### config.mk
export PLATFORM = ihp-sg13g2
export DESIGN_NAME = hash_unwind_flat
export DESIGN_NICKNAME = d
export VERILOG_FILES = /design/src/rtl/hash_unwind_if.sv /design/src/rtl/hash_unwind.sv /design/src/flat_wrapper.sv
export SDC_FILE = /design/constraint.sdc
export NUM_CORES = 1
export LEC_CHECK = 0
export ABC_CLOCK_PERIOD_IN_PS = 2500
export BUFFER_PORTS_ARGS = -buffer_cell sg13g2_buf_2
export CORE_ASPECT_RATIO = 1.25
export CORE_MARGIN = 24
export CORE_UTILIZATION = 43
export CTS_CLUSTER_SIZE = 5
export DETAILED_ROUTE_END_ITERATION = 8
export PLACE_DENSITY = 0.7
export SLEW_MARGIN = 5
export SYNTH_ARGS = -nofsm -noshare
export SYNTH_HDL_FRONTEND = slang
export SYNTH_SLANG_ARGS = --single-unit
### constraint.sdc
create_clock -name clk -period 2.5 [get_ports clk]
set_clock_uncertainty 0.1 [all_clocks]
set_input_delay 0.25 -clock clk [delete_from_list [all_inputs] [get_ports clk]]
set_output_delay 0.25 -clock clk [all_outputs]
set_load 0.05 [all_outputs]
### src/rtl/hash_unwind_if.sv
// hash_unwind_if: start/done request bus carrying the hash to unwind and the recovered state
interface hash_unwind_if #(parameter int NUM_ROUNDS = 8);
  logic                    start;
  logic [31:0]             final_state;
  logic [8*NUM_ROUNDS-1:0] msg;
  logic [31:0]             expected_init;
  logic                    busy;
  logic                    done;
  logic [31:0]             init_state;
  logic                    match;
  modport master (output start, final_state, msg, expected_init,
                  input  busy, done, init_state, match);
  modport slave  (input  start, final_state, msg, expected_init,
                  output busy, done, init_state, match);
endinterface

### src/rtl/hash_unwind.sv
// hash_unwind: undoes the byte-wise hash one round per clock, last round first, and returns the initial state
module hash_unwind #(parameter int NUM_ROUNDS = 8) (
  input logic          clk,
  input logic          rst_n,
  hash_unwind_if.slave bus
);
  typedef enum logic [1:0] {IDLE, RUN, DONE} state_t;
  state_t      r_state, w_next;
  logic [31:0] r_work, r_exp, r_init;
  logic [63:0] r_msg;
  logic [2:0]  r_cnt;
  logic        r_done, r_match;
  logic [7:0]  w_c, w_b, w_rot, w_d, w_mix, w_byte, w_rr, w_a;
  always_comb begin
    w_c    = r_work[31:24];
    w_b    = r_work[23:16];
    w_rot  = r_work[15:8];
    w_d    = r_work[7:0];
    w_mix  = (r_cnt <= 3'd2) ? ((w_c & w_b) | (~w_b & w_d)) :
             (r_cnt <= 3'd4) ? ((w_c & w_b) | (w_b & w_d) | (w_c & w_d)) :
                               (w_b ^ w_c ^ w_d);
    w_byte = r_msg[{r_cnt, 3'b000} +: 8];
    w_rr   = (w_rot >> r_cnt) | (w_rot << (4'd8 - {1'b0, r_cnt}));
    w_a    = w_rr - w_mix - w_byte;
  end
  always_comb begin
    w_next = (r_state == IDLE) ? (bus.start ? RUN : IDLE) :
             (r_state == RUN)  ? ((r_cnt == 3'd0) ? DONE : RUN) : IDLE;
  end
  always_ff @(posedge clk or negedge rst_n)
    if (!rst_n) r_state <= IDLE;
    else        r_state <= w_next;
  // the counter exit test precedes the decrement, so it never wraps
  always_ff @(posedge clk or negedge rst_n)
    if (!rst_n) begin
      r_work  <= '0;
      r_msg   <= '0;
      r_exp   <= '0;
      r_cnt   <= '0;
      r_done  <= 1'b0;
      r_init  <= '0;
      r_match <= 1'b0;
    end else begin
      r_done <= (r_state == DONE);
      if (r_state == IDLE && bus.start) begin
        r_work <= bus.final_state;
        r_msg  <= 64'(bus.msg);
        r_exp  <= bus.expected_init;
        r_cnt  <= 3'(NUM_ROUNDS - 1);
      end else if (r_state == RUN) begin
        r_work <= {w_d, w_c, w_b, w_a};
        if (r_cnt != 3'd0) r_cnt <= r_cnt - 3'd1;
      end else if (r_state == DONE) begin
        r_init  <= r_work;
        r_match <= (r_work == r_exp);
      end
    end
  assign bus.busy       = (r_state == RUN);
  assign bus.done       = r_done;
  assign bus.init_state = r_init;
  assign bus.match      = r_match;
endmodule

### src/flat_wrapper.sv
// flat-port wrapper written by rule: the top's interface ports become plain ports
module hash_unwind_flat 
#(parameter int NUM_ROUNDS = 8)
  (clk, rst_n, bus_start, bus_final_state, bus_msg, bus_expected_init, bus_busy, bus_done, bus_init_state, bus_match);
  hash_unwind_if #(.NUM_ROUNDS(NUM_ROUNDS)) bus_i ();
  input logic clk;
  input logic rst_n;
  input wire logic [$bits(bus_i.start)-1:0] bus_start;
  input wire logic [$bits(bus_i.final_state)-1:0] bus_final_state;
  input wire logic [$bits(bus_i.msg)-1:0] bus_msg;
  input wire logic [$bits(bus_i.expected_init)-1:0] bus_expected_init;
  output wire logic [$bits(bus_i.busy)-1:0] bus_busy;
  output wire logic [$bits(bus_i.done)-1:0] bus_done;
  output wire logic [$bits(bus_i.init_state)-1:0] bus_init_state;
  output wire logic [$bits(bus_i.match)-1:0] bus_match;
  assign bus_i.start = bus_start;
  assign bus_i.final_state = bus_final_state;
  assign bus_i.msg = bus_msg;
  assign bus_i.expected_init = bus_expected_init;
  assign bus_busy = bus_i.busy;
  assign bus_done = bus_i.done;
  assign bus_init_state = bus_i.init_state;
  assign bus_match = bus_i.match;
  hash_unwind #(.NUM_ROUNDS(NUM_ROUNDS)) u_core (.clk(clk), .rst_n(rst_n), .bus(bus_i));
endmodule
* Word-level counts from Yosys, hierarchy flattened
Index checks and enable logic that the tools add are counted.
** Word-level totals
- Word-level logic and storage cells :: 52
- Bits of input ports :: 131
- Bits in registers :: 167
- Output and inout bits :: 35
** Operators by class
- Bitwise gates (word level) :: 13
- Shift-type cells :: 3
- Order comparisons :: 2
- Reductions and logical operators :: 8
- Add/sub/neg operators :: 4
- Multiplexer cells :: 11
- Eq/ne operators :: 3
** Operators with widths (count)
- 32-bit 2-to-1 mux :: 2
- 64-bit by 7-bit variable part select with 8-bit output :: 1
- 8-bit AND :: 4
- 32-bit equality test :: 1
- 8-bit OR :: 4
- 8-bit 2-to-1 mux :: 2
- 8-bit subtractor :: 2
- 8-bit XOR :: 2
- 3-bit 2-to-1 mux :: 3
- 8-bit inverter :: 1
- 8-bit by 4-bit << shifter with 8-bit output :: 1
- 8-bit by 3-bit >> shifter with 8-bit output :: 1
- 2-bit 2-to-1 mux :: 3
- 2-bit nonzero test :: 2
- 4-bit by 3-bit subtractor with 4-bit output, first input constant :: 1
- 3-bit by 2-bit <= comparator with 1-bit output, second input constant :: 1
- 3-bit <= comparator, second input constant :: 1
- 3-bit logical NOT :: 1
- 3-bit AND reduction :: 1
- 3-bit nonzero test :: 1
- 3-bit by 1-bit subtractor with 3-bit output, second input constant :: 1
- 2-bit by 1-bit equality test with 1-bit output, second input constant :: 1
- 2-bit equality test, second input constant :: 1
- 2-bit logical NOT :: 1
- 4 further kinds :: 5

* Depth between registers and ports, before layout
Gate-level depths: netlist of the first run.
- Word-level depth :: 9
- Depth in mapped cells :: 14
- Mapped depth without buffers :: 11

* Worst setup path after synthesis of the first run
No wires, ideal clock.
- Path kind :: register to register
- From :: reg u_core.r_cnt[1]
- To :: reg u_core.r_work[6]
- Cell stages (with the launch flop) :: 14
- Data required time :: 2.274 ns
- Data arrival time :: 1.773 ns
- Buffers on the path :: 2
- Slack :: 0.501 ns
- Library setup time :: 0.126 ns
- Clock period less this slack :: 1.999 ns
- Path through :: dfrbpq_1 > buf_8 > buf_16 > and2_2 > o21ai_1 > nand4_1 > a221oi_1 > xnor2_1 > nor3_1 > o21ai_1 > o21ai_1 > a21oi_1 > mux2_1 > o21ai_1
** On the way
- Word-level cells in the longest chain between the ends :: 7
- Elaborated cells on any way between the ends :: 13
- Classes of those cells :: add/sub: 3; order compare: 2; shift: 3; mux: 4; bitwise: 1
** Ends and longest elaborated chain
- start, declared :: RTL line hash_unwind.sv:11 : logic [2:0] r_cnt;
- start signal, assigned :: RTL line hash_unwind.sv:49 : r_cnt <= 3'(NUM_ROUNDS - 1);
- start signal, assigned :: RTL line hash_unwind.sv:52 : if (r_cnt != 3'd0) r_cnt <= r_cnt - 3'd1;
- 4-bit by 3-bit subtractor with 4-bit output / 3-bit <= comparator (equally long branches) :: RTL line hash_unwind.sv:23, hash_unwind.sv:20
- 8-bit by 4-bit << shifter with 8-bit output / 8-bit 2-to-1 mux (equally long branches) :: RTL line hash_unwind.sv:23, hash_unwind.sv:20
- 8-bit OR / 8-bit 2-to-1 mux (equally long branches) :: RTL line hash_unwind.sv:23, hash_unwind.sv:19
- 8-bit subtractor :: RTL line hash_unwind.sv:24 : w_a = w_rr - w_mix - w_byte;
- 8-bit subtractor (*) :: RTL line hash_unwind.sv:24
- 32-bit 2-to-1 mux (*) :: RTL line hash_unwind.sv:50 : end else if (r_state == RUN) begin
- 32-bit 2-to-1 mux (*) :: RTL line hash_unwind.sv:45 : if (r_state == IDLE && bus.start) begin
- end signal, assigned :: RTL line hash_unwind.sv:46 : r_work <= bus.final_state;
- end signal, assigned :: RTL line hash_unwind.sv:51 : r_work <= {w_d, w_c, w_b, w_a};
- end, declared :: RTL line hash_unwind.sv:9 : logic [31:0] r_work, r_exp, r_init;
Mark *: on every way between the ends. The rest lies on a longest branch, timed or not. The select of a mux whose other input is x is not followed.
A chain may end at the register's enable or synchronous reset.

* Worst setup path in the final report of the first run
- From :: reg u_core.r_cnt[0]
- To :: reg u_core.r_work[7]
Same word-level chain as after synthesis.

==> impl_results.html, run 1 <==
<table>
<tr><th>Metric</th><th>Value</th></tr>
<tr><th colspan="2">Worst setup path</th></tr>
<tr><td>Delay of the slowest cell on the worst path</td><td>~0.23 ns</td></tr>
<tr><td>Cell type group with the largest total delay on the critical path</td><td>multiplexers</td></tr>
<tr><td>Count of buffer and inverter cells on the critical path</td><td>2</td></tr>
<tr><td>Required time of the worst setup path</td><td>2.65 ns</td></tr>
<tr><td>Element type at the critical path end</td><td>flip-flop</td></tr>
<tr><td>Library cell contributing the largest single delay on the critical path</td><td>dfrbpq_1</td></tr>
<tr><td>Crit path arrival time</td><td>between 2 and 2.5 ns</td></tr>
<tr><td>Maximum fanout encountered on the critical timing path</td><td>8</td></tr>
<tr><td>Critical Path Most Common Cell</td><td>mux2_1</td></tr>
<tr><td>Critical setup path kind</td><td>flip-flop to flip-flop</td></tr>
<tr><td>Critical Path Source Type</td><td>flip-flop</td></tr>
<tr><td>Cell-by-cell trace of the critical path</td><td>buf_8, buf_2, mux2_1, mux2_1, mux2_1, xor2_1, xnor2_1, o21ai_1, nand4_1, o21ai_1, a221oi_1, or3_1, nand3_1</td></tr>
<tr><th colspan="2">Yosys</th></tr>
<tr><td>Synth top area cells</td><td>dfrbpq_1 48%, mux2_1 16%, mux4_1 4.3%</td></tr>
<tr><td>Post-Synthesis Cells</td><td>877</td></tr>
<tr><td>Mean Syn Cell Area</td><td>19.4 sq um</td></tr>
<tr><td>Net count of the mapped netlist</td><td>1008</td></tr>
<tr><td>Dominant combinational cell family by area after synthesis</td><td>multiplexers</td></tr>
<tr><td>Commonest register cell after synthesis</td><td>dfrbpq_1</td></tr>
<tr><td>Fraction of synthesized area in multiplexers</td><td>20.0%</td></tr>
<tr><td>Register bit total from synthesis</td><td>167</td></tr>
<tr><td>Largest area contributor in the synthesized netlist</td><td>dfrbpq_1</td></tr>
<tr><td>Top cells by instance count after synthesis</td><td>167 x dfrbpq_1, 147 x mux2_1, 74 x o21ai_1</td></tr>
<tr><td>Cell area after synthesis</td><td>0.0170 sq mm</td></tr>
<tr><td>Sequential fraction of the synthesis area</td><td>48.1%</td></tr>
<tr><td>Share of synthesized cell area in and, or, nand and nor gates</td><td>9.38%</td></tr>
<tr><td>XOR/XNOR share of the synthesized area</td><td>~6%</td></tr>
<tr><td>Most frequent cell after synthesis</td><td>dfrbpq_1</td></tr>
<tr><td>Count of warnings emitted by yosys</td><td>1</td></tr>
<tr><td>Number of unique standard cell types used by synthesis</td><td>33</td></tr>
<tr><td>Proportion of netlist area held by the largest area contributor</td><td>48.1%</td></tr>
<tr><td>Fraction of the mapped netlist area in compound gates</td><td>11.2%</td></tr>
<tr><th colspan="2">Routing</th></tr>
<tr><td>Length of the first detailed-routing pass in iterations</td><td>4</td></tr>
<tr><td>DRT Wirelength</td><td>42.7 mm</td></tr>
<tr><td>Metal2 routed wirelength after detailed routing</td><td>22.5 mm</td></tr>
<tr><td>Detail Route Metal4 WL</td><td>about 1.6 mm</td></tr>
<tr><td>Remaining DRCs</td><td>0</td></tr>
<tr><td>Mean routed wirelength per cell</td><td>roughly 34 microns</td></tr>
<tr><td>Metal3 wire length</td><td>18.6 mm</td></tr>
<tr><td>ANT nets after route</td><td>0</td></tr>
<tr><td>Vias per cell</td><td>6.33</td></tr>
<tr><td>Total vias in the final route</td><td>8035</td></tr>
<tr><td>First DRT Iteration DRCs</td><td>451</td></tr>
<tr><th colspan="2">GRT</th></tr>
<tr><td>Number of antenna violations at the first check in global routing</td><td>0</td></tr>
<tr><td>Largest net degree at the start of global routing</td><td>17</td></tr>
<tr><td>Residual overflow from global routing</td><td>0</td></tr>
<tr><td>First-pass GRT wire length</td><td>62.8 mm</td></tr>
<tr><td>Via count of the first global-routing pass</td><td>~8300</td></tr>
<tr><td>Total global-route track usage</td><td>9.16%</td></tr>
<tr><th colspan="2">Placed design</th></tr>
<tr><td>Sum of net half-perimeters after detailed placement</td><td>31.7 mm</td></tr>
<tr><td>Count of port buffers added during placement</td><td>165</td></tr>
<tr><td>Final weighted congestion in routability-driven placement</td><td>0.552</td></tr>
<tr><th colspan="2">STA</th></tr>
<tr><td>Unrepaired setup endpoints after global routing</td><td>false</td></tr>
<tr><td>Maximum operating frequency</td><td>434 MHz</td></tr>
<tr><td>Worst slew pin tran</td><td>0.537 ns</td></tr>
<tr><td>Setup TNS</td><td>0 ns</td></tr>
<tr><td>Max-fanout violation count</td><td>1</td></tr>
<tr><td>Final number of setup-violating endpoints</td><td>0</td></tr>
<tr><td>Time the final worst path needs with I/O delays and setup</td><td>2.31 ns</td></tr>
<tr><td>Final-report max-slew violation count</td><td>0</td></tr>
<tr><td>Worst slew slack as a fraction of its limit</td><td>between 70% and 80%</td></tr>
<tr><td>Number of hold violations in the final report</td><td>0</td></tr>
<tr><td>Period Utilization, post-route</td><td>92.3%</td></tr>
<tr><th colspan="2">Die</th></tr>
<tr><td>Effective utilization at floorplan</td><td>43.7%</td></tr>
<tr><td>Area of the die</td><td>0.0610 sq mm</td></tr>
<tr><td>Die width</td><td>~230 microns</td></tr>
<tr><td>Row count</td><td>between 50 and 60</td></tr>
<tr><td>Number of tapcells</td><td>0</td></tr>
<tr><td>Chip height</td><td>between 200 and 300 microns</td></tr>
<tr><td>I/O Pins</td><td>between 150 and 200</td></tr>
<tr><td>Core box area</td><td>0.0389 sq mm</td></tr>
<tr><th colspan="2">Clocking</th></tr>
<tr><td>Buffer depth of the longest clock path</td><td>3</td></tr>
<tr><td>CTS H-tree lvls</td><td>5</td></tr>
<tr><td>Clock latency on the worst-skew pair</td><td>0.37 ns</td></tr>
<tr><td>TritonCTS clock tree</td><td>built</td></tr>
<tr><td>Worst-path clk slew</td><td>0.04 ns</td></tr>
<tr><td>CTS root buffer</td><td>buf_8</td></tr>
<tr><td>Clk sink count</td><td>167</td></tr>
<tr><td>Num CTS Buffers</td><td>49</td></tr>
<tr><th colspan="2">Cells and area</th></tr>
<tr><td>Final net count</td><td>1396</td></tr>
<tr><td>Total of fill cells in the finished design</td><td>1927</td></tr>
<tr><td>Layout cell share with drive strength beyond 1</td><td>18.7%</td></tr>
<tr><td>Antenna diode count</td><td>0</td></tr>
<tr><td>Layout overhead on the synthesized area</td><td>30.8%</td></tr>
<tr><th colspan="2">Run status</th></tr>
<tr><td>Violations in the final reports</td><td>max-fanout violations</td></tr>
<tr><td>Status</td><td>finished with violations</td></tr>
<tr><th colspan="2">Run</th></tr>
<tr><td>Maximum capacitance violations</td><td>0</td></tr>
<tr><th colspan="2">Worst hold path</th></tr>
<tr><td>Class of the worst hold path</td><td>primary input to flip-flop</td></tr>
</table>
==> sequential cells by signal, indices dropped and copies added, names as in the netlist <==
name / count
u_core.r_cnt: 3
u_core.bus.done: 1
u_core.r_work: 32
u_core.bus.init_state: 32
u_core.r_state: 2
u_core.r_msg: 64
u_core.r_exp: 32
u_core.bus.match: 1
==> metal layers <==
| metal | vias to the layer above | part of all wire [%] | track usage, % |
|---|---|---|---|
| Metal4 | 0 | 3.7 | 0.215 |
| Metal1 | 4073 | - | - |
| Metal5 | - | 0 | 0 |
| Metal3 | 243 | 44 | 14.1 |
| Metal2 | 3719 | 53 | 23.4 |
==> final timing paths <==
| check | from | end | slack, ns | cells after the start |
|---|---|---|---|---|
| max in group asynchronous | rst_n | u_core.r_msg[36] | 1.51 | 4 |
| worst min-delay path | bus_final_state[19] | u_core.r_work[19] | 0.03 | 3 |
| worst min register to register | u_core.bus.init_state[1] | u_core.bus.init_state[1] | 0.18 | 2 |
| worst max register to register | u_core.r_cnt[0] | u_core.r_work[7] | 0.19 | 13 |
| min in group asynchronous | rst_n | u_core.r_work[27] | 0.17 | 2 |
| worst max-delay path | u_core.r_cnt[0] | u_core.r_work[7] | 0.19 | 13 |
==> worst reg2reg max path: cells and delay by family (launching register included) <==
family,cells,stage delay [ns]
AO/OA/AOI/OAI,3,0.38
XOR/XNOR,2,0.25
buffers and inverters,2,0.26
flip-flops,1,0.23
multiplexers,3,0.62
AND/OR/NAND/NOR,3,0.35
==> layout by cell type, fill, tap and decap left out, drive strengths merged <==
| cell type | Yosys | final |
|---|---|---|
| a21o | 4 | 4 |
| a21oi | 32 | 32 |
| a221oi | 15 | 15 |
| a22oi | 61 | 61 |
| and2 | 15 | 15 |
| and3 | 2 | 2 |
| buf | 85 | 355 |
| dfrbpq | 167 | 167 |
| dlygate4sd3 | 0 | 116 |
| inv | 22 | 29 |
| mux2 | 147 | 147 |
| mux4 | 19 | 19 |
| nand2 | 30 | 30 |
| nand2b | 28 | 28 |
| nand3 | 15 | 15 |
| nand3b | 3 | 3 |
| nand4 | 10 | 10 |
| nor2 | 32 | 32 |
| nor2b | 16 | 16 |
| nor3 | 17 | 17 |
| nor4 | 5 | 5 |
| o21ai | 74 | 74 |
| or2 | 4 | 4 |
| or3 | 4 | 4 |
| xnor2 | 42 | 42 |
| xor2 | 28 | 28 |
==> per-stage QoR <==
step	instances	instance area [sq um]	setup WS (ns)	utilization (%)	hold slack, ns
2_1_floorplan	877	17000	0.501	-	0.199
5_1_grt	1270	22200	0.00651	57.1	0.0130
6_report	1270	22200	0.193	57.1	0.0309
3_5_place_dp	1097	18800	0.171	48.2	0.175
4_1_cts	1269	22200	0.157	57.0	0.00973
3_3_place_gp	1097	18800	0.217	48.2	0.173
==> timing repair <==
item | CTS | global route
hold buffers | 116 | 0
setup buffers | 0 | 1
endpoints found under the setup margin | 0 | 4
resized for setup | 0 | 5
endpoints found under the hold margin | 116 | 0
==> cell type report <==
| type | instances | area (sq um) | area share (%) |
|---|---|---|---|
| inverter | 22 | 122 | 0.547 |
| multi-input combinational | 603 | 7900 | 35.5 |
| sequential | 167 | 8180 | 36.8 |
| clock inverter | 7 | 38.1 | 0.171 |
| clock buffer | 49 | 1500 | 6.77 |
| timing repair buffer | 422 | 4490 | 20.2 |
==> cell families (layout without fill, tap and decap cells) <==
logic type / Yosys count / count (layout)
flops: 167 / 167
mux: 166 / 166
buf+inv: 107 / 500
simple gates: 181 / 181
compound gates: 186 / 186
xor+xnor: 70 / 70
Power of run 1 is not shown: default switching activity piles up to over one toggle a cycle in this logic, so the estimate is an artifact.
==> run 2: changes to the inputs <==
==> constraint.sdc (replaced) <==
create_clock -name clk -period 2.5 [get_ports clk]
set_clock_uncertainty 0.1 [all_clocks]
set_input_delay 0.25 -clock clk [delete_from_list [all_inputs] [get_ports clk]]
set_output_delay 0.25 -clock clk [all_outputs]
set_load 0.02 [all_outputs]
==> run 2 against run 1 <==
Against the previous run:
- the flow still finishes with violations (max-fanout violations)
- via count up 1.3%
- non-clock buffer count up 7
- first-iteration DRC count up 3.3%
- critical path type unchanged
- final cell count up 0.55%
- global-route usage grew 0.11 points
- die area is the same
- fmax rose by 0.50%
- worst hold slack is essentially flat
- critical path depth fell by 1
- sequential share of layout area is 0.066 points lower
- register-to-register slack about the same
- worst setup slack better by 0.011 ns
==> impl_results.html, run 2 (synthesis gave the netlist of run 1 again) <==
<table>
<tr><th>Metric</th><th>Value</th></tr>
<tr><th colspan="2">STA</th></tr>
<tr><td>Number of hold violations in the final report</td><td>0</td></tr>
<tr><td>Final number of setup-violating endpoints</td><td>0</td></tr>
<tr><td>Worst slew pin tran</td><td>0.374 ns</td></tr>
<tr><td>Final-report max-slew violation count</td><td>0</td></tr>
<tr><td>Unrepaired setup endpoints after global routing</td><td>false</td></tr>
<tr><td>Period Utilization, post-route</td><td>91.8%</td></tr>
<tr><td>Maximum operating frequency</td><td>436 MHz</td></tr>
<tr><td>Time the final worst path needs with I/O delays and setup</td><td>2.30 ns</td></tr>
<tr><td>Max-fanout violation count</td><td>1</td></tr>
<tr><td>Worst slew slack as a fraction of its limit</td><td>85.1%</td></tr>
<tr><td>Setup TNS</td><td>0 ns</td></tr>
<tr><th colspan="2">Worst setup path</th></tr>
<tr><td>Maximum fanout encountered on the critical timing path</td><td>8</td></tr>
<tr><td>Element type at the critical path end</td><td>flip-flop</td></tr>
<tr><td>Critical Path Source Type</td><td>flip-flop</td></tr>
<tr><td>Crit path arrival time</td><td>about 2.4 ns</td></tr>
<tr><td>Worst Reg2Reg Path Length in Cells</td><td>12</td></tr>
<tr><td>Required time of the worst setup path</td><td>between 2 and 3 ns</td></tr>
<tr><td>Capturing point of the worst reg2reg path</td><td>u_core.r_work[6]</td></tr>
<tr><td>Worst reg-to-reg setup slack</td><td>around 0.2 ns</td></tr>
<tr><td>Critical setup path kind</td><td>flip-flop to flip-flop</td></tr>
<tr><td>R2r startpoint</td><td>u_core.r_cnt[0]</td></tr>
<tr><th colspan="2">Placed design</th></tr>
<tr><td>Count of port buffers added during placement</td><td>165</td></tr>
<tr><td>Final weighted congestion in routability-driven placement</td><td>0.556</td></tr>
<tr><td>Sum of net half-perimeters after detailed placement</td><td>between 30 and 40 mm</td></tr>
<tr><th colspan="2">Routing</th></tr>
<tr><td>Vias per cell</td><td>6.37</td></tr>
<tr><td>DRT Wirelength</td><td>43.2 mm</td></tr>
<tr><td>Remaining DRCs</td><td>0</td></tr>
<tr><td>Detail Route Metal4 WL</td><td>between 1.5 and 2 mm</td></tr>
<tr><td>Metal3 wire length</td><td>18.6 mm</td></tr>
<tr><td>ANT nets after route</td><td>0</td></tr>
<tr><td>Total vias in the final route</td><td>8140</td></tr>
<tr><td>Metal2 routed wirelength after detailed routing</td><td>approximately 23 mm</td></tr>
<tr><td>Mean routed wirelength per cell</td><td>33.8 microns</td></tr>
<tr><td>First DRT Iteration DRCs</td><td>466</td></tr>
<tr><td>Length of the first detailed-routing pass in iterations</td><td>4</td></tr>
<tr><th colspan="2">Die</th></tr>
<tr><td>Row count</td><td>58</td></tr>
<tr><td>Area of the die</td><td>0.0610 sq mm</td></tr>
<tr><td>Core box area</td><td>0.0389 sq mm</td></tr>
<tr><td>Number of tapcells</td><td>0</td></tr>
<tr><td>I/O Pins</td><td>166</td></tr>
<tr><td>Chip height</td><td>about 270 microns</td></tr>
<tr><td>Die width</td><td>226 microns</td></tr>
<tr><td>Effective utilization at floorplan</td><td>between 40% and 50%</td></tr>
<tr><th colspan="2">GRT</th></tr>
<tr><td>First-pass GRT wire length</td><td>approximately 63 mm</td></tr>
<tr><td>Via count of the first global-routing pass</td><td>8279</td></tr>
<tr><td>Residual overflow from global routing</td><td>0</td></tr>
<tr><td>Largest net degree at the start of global routing</td><td>17</td></tr>
<tr><td>Number of antenna violations at the first check in global routing</td><td>0</td></tr>
<tr><td>Total global-route track usage</td><td>~9.3%</td></tr>
<tr><th colspan="2">Cells and area</th></tr>
<tr><td>Sequential cell area</td><td>~0.008 sq mm</td></tr>
<tr><td>Most frequent standard cell in the layout excluding fill and tap cells</td><td>buf_2</td></tr>
<tr><td>Max reg flops</td><td>64</td></tr>
<tr><td>Commonest cells after routing, fill and taps aside</td><td>177 x buf_2, 167 x dfrbpq_1, 147 x mux2_1</td></tr>
<tr><td>Antenna diode count</td><td>0</td></tr>
<tr><td>Footprint of the multi-input gates</td><td>~0.008 sq mm</td></tr>
<tr><td>Layout cell share with drive strength beyond 1</td><td>a little under a fifth</td></tr>
<tr><td>Top register by number of flip-flops</td><td>u_core.r_msg</td></tr>
<tr><td>Layout overhead on the synthesized area</td><td>31.0%</td></tr>
<tr><td>Total of fill cells in the finished design</td><td>1946</td></tr>
<tr><td>Final net count</td><td>approximately 1400</td></tr>
<tr><th colspan="2">Clocking</th></tr>
<tr><td>Num CTS Buffers</td><td>49</td></tr>
<tr><td>Clk sink count</td><td>167</td></tr>
<tr><td>CTS root buffer</td><td>buf_8</td></tr>
<tr><td>Buffer depth of the longest clock path</td><td>3</td></tr>
<tr><td>CTS H-tree lvls</td><td>5</td></tr>
<tr><td>Worst-path clk slew</td><td>0.03 ns</td></tr>
<tr><td>TritonCTS clock tree</td><td>built</td></tr>
<tr><td>Clock latency on the worst-skew pair</td><td>~0.38 ns</td></tr>
<tr><th colspan="2">Worst hold path</th></tr>
<tr><td>Class of the worst hold path</td><td>primary input to async pin</td></tr>
<tr><th colspan="2">Run status</th></tr>
<tr><td>Status</td><td>finished with violations</td></tr>
<tr><td>Violations in the final reports</td><td>max-fanout violations</td></tr>
<tr><th colspan="2">Run</th></tr>
<tr><td>Maximum capacitance violations</td><td>0</td></tr>
</table>
run 2: cell types whose count changed in the layout (fill, tap and decap cells not counted), sizes merged:
cell and change:
buf +6, dlygate4sd3 +1
run 2: repair_timing:
action	in CTS	in global routing
hold buffers	116	1
setup buffers	0	2
endpoints found under the setup margin	0	3
resized for setup	0	0
hold endpoints to repair	116	1
run 2: worst max path at each step:
stage                    startpoint          endpoint  cells after the start
floorplan           u_core.r_cnt[1]  u_core.r_work[6]                     13
global placement    u_core.r_cnt[0]  u_core.r_work[6]                     12
detailed placement  u_core.r_cnt[1]  u_core.r_work[4]                     11
CTS                 u_core.r_cnt[0]  u_core.r_work[6]                     12
global route        u_core.r_cnt[2]  u_core.r_work[7]                     14
finish              u_core.r_cnt[0]  u_core.r_work[6]                     12
run 2: cell type report:
type | instances | area share, %
inverter | 22 | 0.546
multi-input combinational | 603 | 35.5
timing repair buffer | 429 | 20.3
clock inverter | 7 | 0.171
sequential | 167 | 36.7
clock buffer | 49 | 6.75
run 2: metal layers:
metal | share of wire [%] | GRT usage (%) | up-vias
Metal2 | 53 | 23.7 | 3804
Metal4 | 4.2 | 0.524 | 4
Metal5 | 0.053 | 0 | -
Metal3 | 43 | 14.0 | 231
Metal1 | - | - | 4101
run 2: worst max-delay path: stages, from the launching register on:
cell and delay, ns:
dfrbpq_1 0.21, buf_2 0.13, buf_4 0.15, mux2_1 0.21, xnor2_1 0.12, mux4_1 0.20, xnor2_1 0.22, nor3_1 0.11
o21ai_1 0.18, o21ai_1 0.11, a21oi_1 0.15, mux2_1 0.20, o21ai_1 0.08
run 2: metrics by stage:
step	instances	hold slack (ns)	cell area (sq um)	util, %	worst slack, ns
2_1_floorplan	877	0.199	17000	-	0.501
3_3_place_gp	1102	0.174	18800	48.3	0.287
3_5_place_dp	1102	0.175	18800	48.3	0.225
4_1_cts	1274	0.00638	22200	57.1	0.210
5_1_grt	1277	0.00704	22300	57.2	0.0158
6_report	1277	0.0306	22300	57.2	0.205
Power of run 2 is left out for the same reason.
==> run 3: changes to the inputs <==
--- a/config.mk
+++ b/config.mk
@@ -5,14 +5,14 @@
 export SDC_FILE = /design/constraint.sdc
 export NUM_CORES = 1
 export LEC_CHECK = 0
+export ABC_AREA = 1
 export ABC_CLOCK_PERIOD_IN_PS = 2500
 export BUFFER_PORTS_ARGS = -buffer_cell sg13g2_buf_2
 export CORE_ASPECT_RATIO = 1.25
-export CORE_MARGIN = 24
 export CORE_UTILIZATION = 43
 export CTS_CLUSTER_SIZE = 5
 export DETAILED_ROUTE_END_ITERATION = 8
-export PLACE_DENSITY = 0.7
+export PLACE_DENSITY_LB_ADDON = 0.12
 export SLEW_MARGIN = 5
 export SYNTH_ARGS = -nofsm -noshare
 export SYNTH_HDL_FRONTEND = slang
==> run 3 against run 2 <==
Against the previous run:
- the run still ends with max-fanout violations unresolved
- first-iteration DRC count decreased by 6.0%
- sequential cell count did not move
- fmax rose by 0.49%
- die area decreased by 13%
- worst hold slack worse by 0.0098 ns
- global-route usage rose by 0.89 points
- utilization down 0.14 points
==> impl_results.html, run 3 <==
<table>
<tr><th>Metric</th><th>Value</th></tr>
<tr><th colspan="2">Routing</th></tr>
<tr><td>Mean routed wirelength per cell</td><td>28.9 microns</td></tr>
<tr><td>First DRT Iteration DRCs</td><td>438</td></tr>
<tr><td>Vias per cell</td><td>6.03</td></tr>
<tr><td>DRT Wirelength</td><td>around 41 mm</td></tr>
<tr><td>ANT nets after route</td><td>0</td></tr>
<tr><td>Length of the first detailed-routing pass in iterations</td><td>5</td></tr>
<tr><td>Total vias in the final route</td><td>8473</td></tr>
<tr><td>Remaining DRCs</td><td>0</td></tr>
<tr><th colspan="2">Run</th></tr>
<tr><td>Maximum capacitance violations</td><td>0</td></tr>
<tr><th colspan="2">Clocking</th></tr>
<tr><td>CTS root buffer</td><td>buf_8</td></tr>
<tr><td>Buffer depth of the longest clock path</td><td>3</td></tr>
<tr><td>Clock latency on the worst-skew pair</td><td>around 0.38 ns</td></tr>
<tr><td>TritonCTS clock tree</td><td>built</td></tr>
<tr><td>Clk sink count</td><td>around 170</td></tr>
<tr><td>Worst-path clk slew</td><td>0.03 ns</td></tr>
<tr><td>CTS H-tree lvls</td><td>5</td></tr>
<tr><td>Setup Buffers After CTS</td><td>0</td></tr>
<tr><td>Num CTS Buffers</td><td>49</td></tr>
<tr><th colspan="2">Placed design</th></tr>
<tr><td>Count of port buffers added during placement</td><td>~170</td></tr>
<tr><td>Final weighted congestion in routability-driven placement</td><td>between 0.5 and 0.6</td></tr>
<tr><td>Sum of net half-perimeters after detailed placement</td><td>31.5 mm</td></tr>
<tr><th colspan="2">STA</th></tr>
<tr><td>Max-fanout violation count</td><td>1</td></tr>
<tr><td>Maximum operating frequency</td><td>438 MHz</td></tr>
<tr><td>Setup TNS</td><td>0 ns</td></tr>
<tr><td>Period Utilization, post-route</td><td>91.4%</td></tr>
<tr><td>Number of hold violations in the final report</td><td>0</td></tr>
<tr><td>Final-report max-slew violation count</td><td>0</td></tr>
<tr><td>Unrepaired setup endpoints after global routing</td><td>false</td></tr>
<tr><td>Time the final worst path needs with I/O delays and setup</td><td>2.28 ns</td></tr>
<tr><td>Final hold slack</td><td>0.0207 ns</td></tr>
<tr><td>Worst slew slack as a fraction of its limit</td><td>78.3%</td></tr>
<tr><td>Worst slew pin tran</td><td>0.544 ns</td></tr>
<tr><td>Final number of setup-violating endpoints</td><td>0</td></tr>
<tr><th colspan="2">Worst setup path</th></tr>
<tr><td>Maximum fanout encountered on the critical timing path</td><td>8</td></tr>
<tr><td>Critical Path Source Type</td><td>flip-flop</td></tr>
<tr><td>Library cell contributing the largest single delay on the critical path</td><td>dfrbpq_1</td></tr>
<tr><td>Delay of the slowest cell on the worst path</td><td>0.30 ns</td></tr>
<tr><td>Critical setup path kind</td><td>flip-flop to flip-flop</td></tr>
<tr><td>Critical Path Most Common Cell</td><td>nand2_2</td></tr>
<tr><td>Cell-by-cell trace of the critical path</td><td>buf_2, buf_2, nand2_1, inv_1, a21oi_1, o21ai_1, nand2_1, nand3_1, xor2_1, xnor2_1, nand2_2, nand2_2, nand2_2, nand2_2, nand2_2, nand2_2, nand2_2, nand2_1, nand2_1, nand3_1, nand2_2, nand2_2</td></tr>
<tr><td>Element type at the critical path end</td><td>flip-flop</td></tr>
<tr><td>Worst reg-to-reg setup slack</td><td>between 0.2 and 0.25 ns</td></tr>
<tr><td>Count of buffer and inverter cells on the critical path</td><td>3</td></tr>
<tr><td>Crit path arrival time</td><td>2.44 ns</td></tr>
<tr><td>Required time of the worst setup path</td><td>2.66 ns</td></tr>
<tr><td>Cell type group with the largest total delay on the critical path</td><td>simple AND/OR/NAND/NOR gates</td></tr>
<tr><th colspan="2">Run status</th></tr>
<tr><td>Violations in the final reports</td><td>max-fanout violations</td></tr>
<tr><td>Status</td><td>finished with violations</td></tr>
<tr><th colspan="2">Yosys</th></tr>
<tr><td>Synth top area cells</td><td>dfrbpq_1 50%, o21ai_1 9.3%, nand2_1 6.5%</td></tr>
<tr><td>Most frequent cell after synthesis</td><td>o21ai_1</td></tr>
<tr><td>Cell area after synthesis</td><td>approximately 0.016 sq mm</td></tr>
<tr><td>Top cells by instance count after synthesis</td><td>168 x o21ai_1, 167 x dfrbpq_1, 145 x nand2_1</td></tr>
<tr><td>Number of unique standard cell types used by synthesis</td><td>33</td></tr>
<tr><td>Largest area contributor in the synthesized netlist</td><td>dfrbpq_1</td></tr>
<tr><td>Net count of the mapped netlist</td><td>1149</td></tr>
<tr><td>Post-Synthesis Cells</td><td>1018</td></tr>
<tr><td>Commonest register cell after synthesis</td><td>dfrbpq_1</td></tr>
<tr><td>Register bit total from synthesis</td><td>167</td></tr>
<tr><td>Mean Syn Cell Area</td><td>around 16 sq um</td></tr>
<tr><td>Count of warnings emitted by yosys</td><td>1</td></tr>
<tr><td>Proportion of netlist area held by the largest area contributor</td><td>50.2%</td></tr>
<tr><td>Sequential fraction of the synthesis area</td><td>50.2%</td></tr>
<tr><th colspan="2">GRT</th></tr>
<tr><td>First-pass GRT wire length</td><td>61.2 mm</td></tr>
<tr><td>Largest net degree at the start of global routing</td><td>17</td></tr>
<tr><td>Residual overflow from global routing</td><td>0</td></tr>
<tr><td>Total global-route track usage</td><td>10.2%</td></tr>
<tr><td>Via count of the first global-routing pass</td><td>8746</td></tr>
<tr><td>Number of antenna violations at the first check in global routing</td><td>0</td></tr>
<tr><th colspan="2">Cells and area</th></tr>
<tr><td>Layout overhead on the synthesized area</td><td>31.1%</td></tr>
<tr><td>Commonest cells after routing, fill and taps aside</td><td>175 x buf_2, 168 x o21ai_1, 167 x dfrbpq_1</td></tr>
<tr><td>Final net count</td><td>1531</td></tr>
<tr><td>Max reg flops</td><td>64</td></tr>
<tr><td>Top register by number of flip-flops</td><td>u_core.r_msg</td></tr>
<tr><td>Antenna diode count</td><td>0</td></tr>
<tr><td>Layout Utilization</td><td>57.1%</td></tr>
<tr><td>Most frequent standard cell in the layout excluding fill and tap cells</td><td>buf_2</td></tr>
<tr><td>Layout cell share with drive strength beyond 1</td><td>between 10% and 20%</td></tr>
<tr><td>Total of fill cells in the finished design</td><td>2022</td></tr>
<tr><th colspan="2">Die</th></tr>
<tr><td>Core box area</td><td>0.0374 sq mm</td></tr>
<tr><td>Chip height</td><td>253 microns</td></tr>
<tr><td>Area of the die</td><td>approximately 0.053 sq mm</td></tr>
<tr><td>Die width</td><td>209 microns</td></tr>
<tr><td>Effective utilization at floorplan</td><td>43.5%</td></tr>
<tr><td>Number of tapcells</td><td>0</td></tr>
<tr><td>I/O Pins</td><td>166</td></tr>
<tr><td>Row count</td><td>57</td></tr>
<tr><th colspan="2">Worst hold path</th></tr>
<tr><td>Class of the worst hold path</td><td>primary input to flip-flop</td></tr>
</table>
run 3: cell types whose count changed in the layout (fill, tap and decap cells not counted), moves of 19 or more:
cell,previous run,this run
mux2_1,147,58
nor2_1,31,54
inv_1,28,95
xnor2_1,42,19
a21oi_1,31,96
a22oi_1,61,24
buf_1,132,99
o21ai_1,74,168
mux4_1,19,0
nand2_1,30,145
run 3: worst paths after layout:
kind,from,end,cells past startpoint
min in group asynchronous,rst_n,u_core.r_msg[31],2
max in group asynchronous,rst_n,u_core.bus.init_state[1],4
max,u_core.r_cnt[0],u_core.r_work[7],22
min reg2reg,u_core.bus.init_state[3],u_core.bus.init_state[3],2
max reg2reg,u_core.r_cnt[0],u_core.r_work[7],22
min,bus_final_state[11],u_core.r_work[11],3
run 3: final cells by class:
type	instances	area, sq um	share of cell area, %
multi-input combinational	695	6860	32.1
timing repair buffer	390	4200	19.7
clock inverter	7	38.1	0.178
inverter	97	582	2.73
sequential	167	8180	38.3
clock buffer	49	1500	7.04
run 3: routing by layer:
layer   up-vias  wire length (microns)  global-route usage [%]
Metal4        0                   1660                   0.349
Metal3      215                  17700                    15.6
Metal1     4312                      -                       -
Metal2     3946                  21300                    25.8
Metal5        -                      0                       0
run 3: stage by stage:
stage	std cells	setup WS (ns)	cell area (sq um)
after detailed placement	1234	0.180	17900
after CTS	1402	0.167	21300
after global routing	1405	0.00949	21400
after global placement	1234	0.195	17900
after floorplan	1018	0.608	16300
final	1405	0.216	21400
run 3: timing repair:
item                                    CTS  global route
hold buffers                            112             3
gates resized for setup                   0             2
endpoints found under the setup margin    0             2
endpoints found under the hold margin   112             3
run 3: kinds of logic after synthesis:
logic type,Yosys count,share of synthesized area [%]
muxes,58,6.46
AOI/OAI and AO/OA,304,17.6
DFF,167,50.2
xor gates and xnor gates,39,3.47
and+or+nand+nor,294,14.6
buffers and inverters,156,7.74
run 3: worst min-delay path, stage by stage:
cell and delay [ns]:
buf_2 0.06, o21ai_1 0.08, o21ai_1 0.05
Power of run 3 is left out for the same reason.
